`src/rtl/ntt_job_ctrl.sv`:
```
// ntt_job_ctrl -- job sequencer for an NTT/INTT datapath.
//
// Two requesters compete for the shared transform engine. A round-robin
// arbiter picks one winner. The controller pulses ag_start to the address
// generator and waits for ag_done. An INTT job also runs an N-cycle n^-1
// scale pass. The winner then gets a job_done pulse. If ag_done does not
// arrive within TIMEOUT RUN cycles, job_done is pulsed together with job_err.
//
// Ports
//   clk        : single clock; all state changes on its rising edge
//   rst        : asynchronous, active-low reset
//   req[1:0]   : per-requester job request
//   req_sel    : per-requester mode (0 NTT, 1 INTT); sampled with the grant
//   gnt        : one-hot grant, held from LAUNCH through FIN/ERR
//   busy       : high whenever the controller is not idle
//   ag_start   : one-cycle start pulse to the address generator
//   ag_sel     : mode to the address generator, stable for the whole job
//   ag_done    : address-generator completion pulse
//   scale_en   : high during the INTT scale pass
//   scale_addr : coefficient address during the scale pass, else 0
//   job_done   : one-cycle completion pulse to the granted requester
//   job_err    : one-cycle pulse alongside job_done when the job timed out
//
// All outputs are flops computed from the next state, so they change on the
// same edge as the state. No input has a combinational path to an output.
module ntt_job_ctrl #(
    parameter int N       = 256,
    parameter int TIMEOUT = 2048
) (
    input  logic       clk,
    input  logic       rst,
    input  logic [1:0] req,
    input  logic [1:0] req_sel,
    output logic [1:0] gnt,
    output logic       busy,
    output logic       ag_start,
    output logic       ag_sel,
    input  logic       ag_done,
    output logic       scale_en,
    output logic [7:0] scale_addr,
    output logic [1:0] job_done,
    output logic       job_err
);

    localparam int               CNT_W     = (TIMEOUT > 1) ? $clog2(TIMEOUT) : 1;
    localparam logic [CNT_W-1:0] CNT_LAST  = CNT_W'(TIMEOUT - 1);
    localparam logic [7:0]       ADDR_LAST = 8'(N - 1);

    typedef enum logic [2:0] {
        IDLE,
        LAUNCH,
        RUN,
        SCALE,
        FIN,
        ERR
    } state_e;

    state_e           state_q, state_d;
    logic             winner_q, winner_d;     // index of the granted requester
    logic             sel_q, sel_d;           // mode latched at grant time
    logic             prio_q, prio_d;         // requester that wins a tie
    logic [CNT_W-1:0] cnt_q, cnt_d;           // RUN-cycle timeout counter
    logic [1:0]       gnt_q, gnt_d;
    logic             busy_q, busy_d;
    logic             ag_start_q, ag_start_d;
    logic             ag_sel_q, ag_sel_d;
    logic             scale_en_q, scale_en_d;
    logic [7:0]       scale_addr_q, scale_addr_d;
    logic [1:0]       job_done_q, job_done_d;
    logic             job_err_q, job_err_d;
    logic             pick;

    always_comb begin
        // NOTE: every signal written here gets a default first, so no path leaves it unassigned and no latch is inferred.
        state_d      = state_q;
        winner_d     = winner_q;
        sel_d        = sel_q;
        prio_d       = prio_q;
        cnt_d        = '0;
        scale_addr_d = '0;
        pick         = 1'b0;

        case (state_q)
            IDLE: begin
                if (req != 2'b00) begin
                    // A tie goes to prio_q; a lone request wins outright.
                    pick     = (req == 2'b11) ? prio_q : req[1];
                    winner_d = pick;
                    sel_d    = req_sel[pick];
                    prio_d   = ~pick;
                    state_d  = LAUNCH;
                end
            end
            // ag_done is deliberately not looked at here.
            LAUNCH: state_d = RUN;
            RUN: begin
                cnt_d = cnt_q + 1'b1;
                // A done arriving on the last allowed cycle still counts as success.
                if (ag_done) begin
                    state_d = sel_q ? SCALE : FIN;
                end else if (cnt_q == CNT_LAST) begin
                    state_d = ERR;
                end
            end
            SCALE: begin
                // Entry from RUN leaves scale_addr_d at its default 0.
                if (scale_addr_q == ADDR_LAST) begin
                    state_d = FIN;
                end else begin
                    scale_addr_d = scale_addr_q + 8'd1;
                end
            end
            FIN:     state_d = IDLE;
            ERR:     state_d = IDLE;
            default: state_d = IDLE;
        endcase

        // Outputs are derived from the next state so that they are registered.
        busy_d     = (state_d != IDLE);
        gnt_d      = busy_d ? {winner_d, ~winner_d} : 2'b00;
        ag_start_d = (state_d == LAUNCH);
        ag_sel_d   = busy_d & sel_d;
        scale_en_d = (state_d == SCALE);
        job_done_d = ((state_d == FIN) || (state_d == ERR)) ? {winner_d, ~winner_d} : 2'b00;
        job_err_d  = (state_d == ERR);
    end

    always_ff @(posedge clk or negedge rst) begin
        if (!rst) begin
            state_q      <= IDLE;
            winner_q     <= 1'b0;
            sel_q        <= 1'b0;
            prio_q       <= 1'b0;
            cnt_q        <= '0;
            gnt_q        <= 2'b00;
            busy_q       <= 1'b0;
            ag_start_q   <= 1'b0;
            ag_sel_q     <= 1'b0;
            scale_en_q   <= 1'b0;
            scale_addr_q <= 8'd0;
            job_done_q   <= 2'b00;
            job_err_q    <= 1'b0;
        end else begin
            // NOTE: non-blocking assignments, so every flop samples pre-edge values.
            state_q      <= state_d;
            winner_q     <= winner_d;
            sel_q        <= sel_d;
            prio_q       <= prio_d;
            cnt_q        <= cnt_d;
            gnt_q        <= gnt_d;
            busy_q       <= busy_d;
            ag_start_q   <= ag_start_d;
            ag_sel_q     <= ag_sel_d;
            scale_en_q   <= scale_en_d;
            scale_addr_q <= scale_addr_d;
            job_done_q   <= job_done_d;
            job_err_q    <= job_err_d;
        end
    end

    assign gnt        = gnt_q;
    assign busy       = busy_q;
    assign ag_start   = ag_start_q;
    assign ag_sel     = ag_sel_q;
    assign scale_en   = scale_en_q;
    assign scale_addr = scale_addr_q;
    assign job_done   = job_done_q;
    assign job_err    = job_err_q;

endmodule

```
`config.mk`:
```
export PLATFORM = ihp-sg13g2
export DESIGN_NAME = ntt_job_ctrl
export DESIGN_NICKNAME = d
export VERILOG_FILES = /design/src/rtl/ntt_job_ctrl.sv
export SDC_FILE = /design/constraint.sdc
export NUM_CORES = 1
export LEC_CHECK = 0
export BUFFER_PORTS_ARGS = -buffer_cell sg13g2_buf_4
export CAP_MARGIN = 20
export CORE_ASPECT_RATIO = 0.9
export CORE_UTILIZATION = 62
export CTS_BUF_LIST = sg13g2_buf_2 sg13g2_buf_4 sg13g2_buf_8
export DETAILED_ROUTE_END_ITERATION = 10
export PLACE_DENSITY = 0.95
export SYNTH_ARGS = -nofsm -noshare
export SYNTH_HDL_FRONTEND = slang
export SYNTH_SLANG_ARGS = --single-unit
```
`constraint.sdc`:
```
create_clock -name clk -period 1.77 [get_ports clk]
set_clock_uncertainty 0.2 [all_clocks]
set_input_delay 0.354 -clock clk [delete_from_list [all_inputs] [get_ports clk]]
set_output_delay 0.354 -clock clk [all_outputs]
set_load 0.005 [all_outputs]
```
==> key figures, run 1 <==
Status
  – Status: completed

Pwr
  – Power Total: 2130 uW
  – Sw Ratio: 21.7%
  – Pwr Density: 646 nW/um2
  – Leakage dissipation: 0.0809 uW
  – Sw Pwr: 463 uW
  – Power share of the combinational group: 19.3%
  – Internal: 1670 uW
  – VDD IR-drop max: 7340 uV
  – Flop pwr share: 63.0%
  – Clock network power share: 17.7%

Final layout
  – Fill count: 163
  – Post-route insts no fill: 190
  – Nets: 193
  – Commonest non-fill, non-tap cell in the layout: dfrbpq_1
  – Most frequent cells in the layout: 34 x dfrbpq_1, 32 x buf_4, 25 x nor2_1
  – Multi-input logic area: 1060 um2
  – Register area: 1670 um2
  – Area growth, synth to finish: 19.3%
  – Fraction of layout cells with a size suffix above 1: 16.8%
  – # diodes: 0

Clocking
  – CTS tree: done
  – CTS resizes: 0
  – Clk sink count: 34
  – Root buf cell: buf_4
  – Setup bufs post-CTS: 0
  – # hold bufs at CTS: 0
  – Max clock buf depth: 2
  – CTS clk-pin slew, worst paths: 0.04 ns
  – Worst skew pair latency: 0.22 ns
  – CTS buffer count: 9
  – H-Tree Level Count: 3

Floorplanning
  – Die X: 105 um
  – Initial core utilization: 65.3%
  – Num rows: 16
  – Core Area: 4240 um2
  – # Taps: 0
  – Die area: 10,400 um2
  – I/O pin count: 24
  – Die Ht: 98.4 um

Logic synthesis
  – Cell accounting for the most synthesized area: dfrbpq_1
  – Syn nets: 154
  – Register area share after synthesis: 60.2%
  – YS warnings: 1
  – Post-Synthesis Cells: 147
  – Synth Area per Inst: 18.8 um2
  – Synthesis-stage register bit count: 34
  – Synth top area share: 60.2%
  – Top cells by area, synth: dfrbpq_1 60%, nor2_1 6.6%, xor2_1 4.7%
  – Distinct cells, synth: 25
  – Mapped cell area: 2770 um2

Timing
  – Max_slew headroom: 88.5%
  – Worst Tran Pin Value: 0.289 ns
  – Final hold viol count: 0
  – Setup violators final: 0
  – RSZ-0062 raised after global routing: no
  – Final min period: 1.29 ns
  – TNS Setup: 0 ns
  – Part of the cycle the worst path needs: 73.1%
  – FMAX: 773 MHz
  – Max-fanout violation count: 0
  – Max-slew violations: 0

Drt
  – Via density: 6.29
  – Routed WL: 4.52 mm
  – Detail Route Metal3 WL: 1.96 mm
  – Metal2 Wirelength: 2.39 mm
  – DRC viols: 0
  – Wire per inst: 23.8 um
  – Initial drt markers: 88
  – DR WL Metal4: 169 um
  – Drt first pass iters: 4
  – Via count: 1,195
  – Antenna Nets Post-Route: 0

Global routing
  – Vias in the first global route: 1,191
  – First-pass GRT wire length: 7.47 mm
  – Largest net degree at the start of global routing: 9
  – Initial antenna violation count: 0
  – Gr usage total: 6.76%
  – Aggregate global routing overflow: 0

Setup path
  – Critical path type: register to register
  – Worst path arrival time: 1.18 ns
  – Crit end category: register
  – Worst Path Required: 1.66 ns
  – CP startpoint kind: register
  – CP max FO: 6

Placed design
  – Port bufs: 23
  – HPWL after DPL: 3.40 mm
  – Routability cong.: 0.474
  – DP Cell Count: 175

Worst hold path
  – Worst hold path class: primary input to asynchronous set/reset pin

Run
  – Max-cap viol count: 0
per-layer routing:
layer / GRT usage, % / up-vias / part of all wire (%)
Metal5: 0 / - / 0
Metal4: 0.0954 / 0 / 3.7
Metal3: 9.66 / 35 / 43
Metal2: 18.5 / 553 / 53
Metal1: - / 607 / -
layout make-up:
class	instances	area share (%)
clock buffers	9	3.96
clock inverters	6	0.989
inverters	4	0.659
multi-input cells	106	32.1
flip-flops and latches	34	50.4
repair buffers	31	11.9
critical path, cell delays in order, from the launching register on:
cell	delay, ns
dfrbpq_1	0.25
nand4_1	0.30
nor2_1	0.17
a221oi_1	0.15
nor2_1	0.09
flip-flops by register name (all words and copies together), names as in the netlist, 2 cells and up:
register,cells
gnt,2
job_done,2
scale_addr,8
state_q,3
cnt_q,11
per-stage QoR:
step / setup slack (ns) / area (um2) / hold slack, ns / utilization (%)
global placement: 0.568 / 3140 / 0.107 / 74.1
CTS: 0.495 / 3300 / 0.133 / 77.9
detailed placement: 0.519 / 3140 / 0.122 / 74.1
floorplan: 0.625 / 2770 / 0.0948 / -
finish: 0.476 / 3300 / 0.133 / 77.9
global route: 0.358 / 3300 / 0.120 / 77.9
path summary, 6_finish.rpt:
check	startpoint	endpoint	slack, ns	cells past startpoint
worst max-delay path	cnt_q[0]	job_done[0]	0.48	4
worst min-delay path	rst	scale_addr[1]	0.13	1
worst max register to register	cnt_q[0]	job_done[0]	0.48	4
worst min register to register	cnt_q[8]	cnt_q[8]	0.15	2
max in group asynchronous	rst	cnt_q[7]	0.95	2
min in group clk	cnt_q[8]	cnt_q[8]	0.15	2
power by group through the flow:
stage                     registers, uW  logic (uW)  clock network, uW
after global placement             1340         393                  0
after CTS                          1340         412                385
after detailed placement           1350         405                  0
after global routing               1360         451                415
final                              1340         412                378
after floorplan                    1340         222                  0
cell families (layout without fill, tap and decap cells):
family          after synthesis  count (layout)  synth area share [%]
flops                        34              34                  60.2
compound gates                7               7                  2.75
simple gates                 81              81                  26.0
xor+xnor                     17              17                  8.91
mux                           1               1                 0.655
buf+inv                       7              50                  1.57
cell usage after synthesis:
library cell	number
or3_1	1
and2_1	6
o21ai_1	1
dfrbpq_1	34
nor3_1	5
mux2_1	1
or2_1	2
nor4_1	4
xor2_1	9
nand2b_1	4
nand2_1	10
nand3b_1	1
and3_1	2
buf_1	3
a22oi_1	2
nor2b_1	5
inv_1	4
a221oi_1	1
and4_1	3
nor2_1	25
a21o_1	1
a21oi_1	2
xnor2_1	8
nand4_1	5
nand3_1	8
(Power assumes the default switching activity.)
==> inputs of run 2 (changes only) <==
--- a/config.mk
+++ b/config.mk
@@ -8,10 +8,10 @@
 export BUFFER_PORTS_ARGS = -buffer_cell sg13g2_buf_4
 export CAP_MARGIN = 20
 export CORE_ASPECT_RATIO = 0.9
-export CORE_UTILIZATION = 62
+export CORE_UTILIZATION = 52
 export CTS_BUF_LIST = sg13g2_buf_2 sg13g2_buf_4 sg13g2_buf_8
 export DETAILED_ROUTE_END_ITERATION = 10
-export PLACE_DENSITY = 0.95
+export PLACE_DENSITY = 0.85
 export SYNTH_ARGS = -nofsm -noshare
 export SYNTH_HDL_FRONTEND = slang
 export SYNTH_SLANG_ARGS = --single-unit
==> constraint.sdc (replaced) <==
create_clock -name clk -period 1.1 [get_ports clk]
set_clock_uncertainty 0.2 [all_clocks]
set_input_delay 0.22 -clock clk [delete_from_list [all_inputs] [get_ports clk]]
set_output_delay 0.22 -clock clk [all_outputs]
set_load 0.005 [all_outputs]
==> key figures, run 2 (same netlist as run 1, synthesis figures left out) <==
Status
  – Status: finished, violations left
  – Failing checks: setup timing

Drt
  – Detail Route Metal3 WL: 2.01 mm
  – Wire per inst: 22.3 um
  – Via density: 5.53
  – Via count: 1,238
  – Routed WL: 4.99 mm
  – DRC viols: 0
  – Metal2 Wirelength: 2.73 mm
  – Drt first pass iters: 4
  – Antenna Nets Post-Route: 0
  – DR WL Metal4: 247 um
  – Initial drt markers: 108

Pwr
  – Leakage dissipation: 0.102 uW
  – Pwr Density: 988 nW/um2
  – Power Total: 3690 uW
  – VDD IR-drop max: 10,600 uV

Floorplanning
  – # Taps: 0
  – Num rows: 17
  – Die X: 112 um
  – Core Area: 4900 um2
  – Die area: 11,700 um2
  – I/O pin count: 24
  – Initial core utilization: 56.5%
  – Die Ht: 104 um

Final layout
  – Nets: 226
  – Area growth, synth to finish: 34.9%
  – Fraction of layout cells with a size suffix above 1: 30.4%
  – Commonest non-fill, non-tap cell in the layout: buf_4
  – Register area: 1680 um2
  – Fill count: 195
  – Final instance area: 3740 um2
  – # diodes: 0
  – Most frequent cells in the layout: 34 x buf_4, 28 x dfrbpq_1, 24 x buf_1
  – Largest register FFs: 11
  – Most flop-heavy register: cnt_q
  – Multi-input logic area: 1140 um2

Global routing
  – Aggregate global routing overflow: 0
  – First-pass GRT wire length: 8.01 mm
  – Vias in the first global route: 1,290
  – Gr usage total: 6.46%
  – Largest net degree at the start of global routing: 9
  – Initial antenna violation count: 0

Clocking
  – Root buf cell: buf_4
  – Clk sink count: 34
  – CTS clk-pin slew, worst paths: 0.04 ns
  – Max clock buf depth: 2
  – Worst skew pair latency: 0.22 ns
  – CTS buffer count: 9
  – CTS tree: done
  – H-Tree Level Count: 3

Timing
  – Hold slack: 0.0472 ns
  – Worst Tran Pin Value: 0.223 ns
  – Final hold viol count: 0
  – Setup violators final: 2
  – Max-fanout violation count: 0
  – Final min period: 1.12 ns
  – Max_slew headroom: 91.1%
  – RSZ-0062 raised after global routing: yes
  – Max-slew violations: 0
  – Part of the cycle the worst path needs: 102%
  – FMAX: 893 MHz
  – Final WS setup: -0.0195 ns

Placed design
  – HPWL after DPL: 3.53 mm
  – Port bufs: 23
  – Routability cong.: 0.512
  – Placed instance area: 3330 um2

Worst hold path
  – Worst hold path class: primary input to register
  – Hold path depth: 3
  – Worst hold start: ag_done
  – Hold worst-path end: state_q[1]

Setup path
  – Reg2Reg Capture Point: state_q[2]
  – CP cell instances: nand4_1, buf_2, nor2_2, a221oi_1, buf_1, inv_1
  – Worst r2r src: cnt_q[1]
  – Worst Path Required: 1.01 ns
  – Worst path buffer plus inverter count: 3
  – CP startpoint kind: register
  – CP peak stage delay: 0.23 ns
  – Worst path slowest cell: a221oi_1
  – Worst path arrival time: 1.03 ns
  – CP max FO: 6
  – Crit end category: register
  – Crit path from: cnt_q[1]
  – Critical path type: register to register
  – R2R cell count: 6
  – Worst path top cell family by delay: buffers and inverters
  – Reg2Reg Setup Slack: -0.02 ns

Run
  – Max-cap viol count: 0
run 2: changes by cell type in the layout (fill, tap and decap cells not counted), moves of 3 or more:
cell,previous run,this run
buf_1,8,24
buf_2,0,12
dfrbpq_1,34,28
dfrbpq_2,0,6
nor2_1,25,21
nor2_2,0,4
nor4_1,4,0
nor4_2,0,4
buf_8,0,3
run 2: worst max-delay path by stage:
stage                               end  slack [ns]  cells past startpoint
final                        state_q[2]       -0.02                      6
after global routing          cnt_q[10]        -0.1                      5
after CTS                   job_done[1]      -0.006                      5
after detailed placement    job_done[1]       -0.04                      5
after global placement      job_done[0]      -0.008                      5
after floorplan           scale_addr[7]       0.004                      5
run 2: layer usage:
layer,part of all wire [%],global-route usage [%],vias to the layer above
Metal4,4.9,0.124,2
Metal2,55,17.4,515
Metal1,-,-,673
Metal3,40,9.33,48
Metal5,0.14,0,-
run 2: area by class of cell:
cell class / instances / share of cell area, %
clock buffer: 10 / 3.74
clock inverter: 6 / 0.874
inverter: 4 / 0.583
multi-input combinational: 106 / 30.5
sequential: 34 / 44.9
timing repair buffer: 64 / 19.4
run 2: through the flow:
| stage | cells | TNS (ns) | setup slack, ns | utilization [%] |
|---|---|---|---|---|
| 4_1_cts | 220 | -0.00610 | -0.00593 | 74.3 |
| 6_report | 224 | -0.0265 | -0.0195 | 76.2 |
| 5_1_grt | 224 | -0.606 | -0.0957 | 76.2 |
| 3_3_place_gp | 196 | -0.0135 | -0.00779 | 67.9 |
| 3_5_place_dp | 196 | -0.187 | -0.0434 | 67.9 |
| 2_1_floorplan | 147 | 0 | 0.00356 | - |
run 2: what timing repair did:
action | CTS | global route
pin swaps | 5 | 15
gates cloned | 0 | 0
hold endpoints to repair | 1 | 0
setup buffers | 8 | 5
gates resized for setup | 13 | 15
endpoints found under the setup margin | 11 | 30
hold buffers | 1 | 0
run 2: report_power, final:
| part | internal, uW | total, uW | switching (uW) |
|---|---|---|---|
| registers | 2040 | 2150 | 111 |
| logic | 511 | 911 | 400 |
| clock network | 333 | 627 | 294 |
run 2: worst reg2reg max path: cells and delay by family (launching register included):
family	cells	stage delay, ns
compound gates	1	0.23
flops	1	0.20
simple gates	2	0.10
buf+inv	3	0.27
==> inputs of run 3 (changes only) <==
==> constraint.sdc (replaced) <==
create_clock -name clk -period 1 [get_ports clk]
set_clock_uncertainty 0.2 [all_clocks]
set_input_delay 0.2 -clock clk [delete_from_list [all_inputs] [get_ports clk]]
set_output_delay 0.2 -clock clk [all_outputs]
set_load 0.005 [all_outputs]
==> key figures, run 3 (same netlist as run 1, synthesis figures left out) <==
Final layout
  – Fraction of layout cells with a size suffix above 1: 40.2%
  – # diodes: 0
  – Area growth, synth to finish: 52.1%
  – Most flop-heavy register: cnt_q
  – Nets: 253
  – Most frequent cells in the layout: 42 x buf_1, 27 x buf_4, 19 x dfrbpq_2, 19 x buf_8, 17 x nor2_1
  – Commonest non-fill, non-tap cell in the layout: buf_1
  – Largest register FFs: 11

Setup path
  – Reg2Reg Capture Point: state_q[1]
  – Crit end category: register
  – Critical path type: register to register
  – Worst r2r src: scale_addr[2]
  – Reg2Reg Setup Slack: -0.21 ns
  – R2R cell count: 4
  – Worst Path Required: 0.89 ns
  – CP startpoint kind: register
  – Crit path from: scale_addr[2]
  – Worst path arrival time: 1.10 ns
  – CP max FO: 6

Clocking
  – Worst skew pair latency: 0.22 ns
  – CTS tree: done
  – CTS clk-pin slew, worst paths: 0.04 ns
  – H-Tree Level Count: 3
  – Max clock buf depth: 2
  – Root buf cell: buf_4
  – CTS buffer count: 9
  – Clk sink count: 34

Drt
  – Via density: 6.30
  – Detail Route Metal3 WL: 2.53 mm
  – Wire per inst: 28.4 um
  – Metal2 Wirelength: 3.69 mm
  – Routed WL: 7.13 mm
  – Drt first pass iters: 4
  – Via count: 1,582
  – Top layer in use: Metal5
  – Initial drt markers: 201
  – Antenna Nets Post-Route: 0
  – DR WL Metal4: 896 um
  – DRC viols: 0

Timing
  – Final min period: 1.21 ns
  – Setup violators final: 29
  – RSZ-0062 raised after global routing: yes
  – Max-slew violations: 0
  – Max_slew headroom: 88.1%
  – Hold slack: 0.0426 ns
  – FMAX: 828 MHz
  – Max-fanout violation count: 0
  – Worst Tran Pin Value: 0.298 ns
  – Final hold viol count: 0
  – Final WS setup: -0.207 ns
  – Part of the cycle the worst path needs: 121%

Placed design
  – Routability cong.: 0.510
  – Port bufs: 23
  – Dpl ws: -0.0998 ns
  – HPWL after DPL: 3.84 mm

Global routing
  – Gr usage total: 7.59%
  – Aggregate global routing overflow: 0
  – First-pass GRT wire length: 9.52 mm
  – Vias in the first global route: 1,424
  – Largest net degree at the start of global routing: 9
  – Initial antenna violation count: 0

Worst hold path
  – Worst hold path class: primary input to register
  – Hold path depth: 3
  – Worst hold start: req[1]
  – Hold worst-path end: winner_q

Floorplanning
  – Core Area: 4900 um2
  – Die X: 112 um
  – Die Ht: 104 um
  – # Taps: 0
  – Initial core utilization: 56.5%
  – I/O pin count: 24
  – Die area: 11,700 um2
  – Num rows: 17

Run
  – Max-cap viol count: 0

Pwr
  – Leakage dissipation: 0.0895 uW
  – Pwr Density: 1010 nW/um2
  – VDD IR-drop max: 10,500 uV

Status
  – Failing checks: setup timing
  – Status: finished, violations left
[run 3: cell count changes in the layout (fill, tap and decap cells not counted), moves of 3 or more]
cell,previous run,this run
nor3_1,3,0
nand2_2,1,5
nor2_2,4,8
buf_1,24,42
dfrbpq_2,6,19
nor3_2,2,5
dfrbpq_1,28,15
nand2_1,9,5
buf_8,3,19
nor2_1,21,17
buf_4,34,27
[run 3: area by class of cell]
cell class / count / area (um2)
Clock buffer: 10 / 140
Clock inverter: 6 / 32.7
Fill cell: 142 / 693
Inverter: 4 / 21.8
Multi-Input combinational cell: 106 / 1190
Sequential cell: 34 / 1700
Timing Repair Buffer: 91 / 1130
[run 3: critical path, stage by stage (launching register included)]
cell and delay, ns:
dfrbpq_2 0.21, and4_2 0.25, nand3_1 0.13, a22oi_1 0.19, o21ai_1 0.10
[run 3: per-layer routing]
layer | vias up | track usage, %
Metal1 | 732 | -
Metal2 | 729 | 21.8
Metal3 | 117 | 9.49
Metal4 | 4 | 0.702
Metal5 | - | 0
[run 3: how the worst max path moves through the flow]
| stage | cells past startpoint | to |
|---|---|---|
| final | 4 | state_q[1] |
| after global routing | 5 | state_q[1] |
| after CTS | 4 | job_done[1] |
| after detailed placement | 5 | cnt_q[6] |
| after global placement | 4 | job_done[1] |
| after floorplan | 4 | job_done[0] |
[run 3: report_power, final]
part           switching [uW]  internal (uW)
logic                     563            613
registers                 138           2260
clock network             327            366
total                    1030           3240
[run 3: repair_timing]
action,in CTS,in global routing
endpoints found under the setup margin,33,41
hold buffers,1,0
pin swaps,20,24
resized for setup,36,37
setup buffers,15,13
endpoints found under the hold margin,2,0
[run 3: through the flow]
| step | utilization [%] | setup TNS [ns] | total power (uW) | cell area, um2 | cells |
|---|---|---|---|---|---|
| 5_1_grt | 85.9 | -4.28 | 4460 | 4210 | 251 |
| 3_3_place_gp | 70.6 | -0.399 | 3200 | 3460 | 212 |
| 6_report | 85.9 | -2.57 | 4260 | 4210 | 251 |
| 4_1_cts | 79.6 | -0.819 | 4050 | 3900 | 244 |
| 3_5_place_dp | 70.6 | -1.09 | 3250 | 3460 | 212 |
| 2_1_floorplan | - | -0.563 | 2810 | 2810 | 147 |
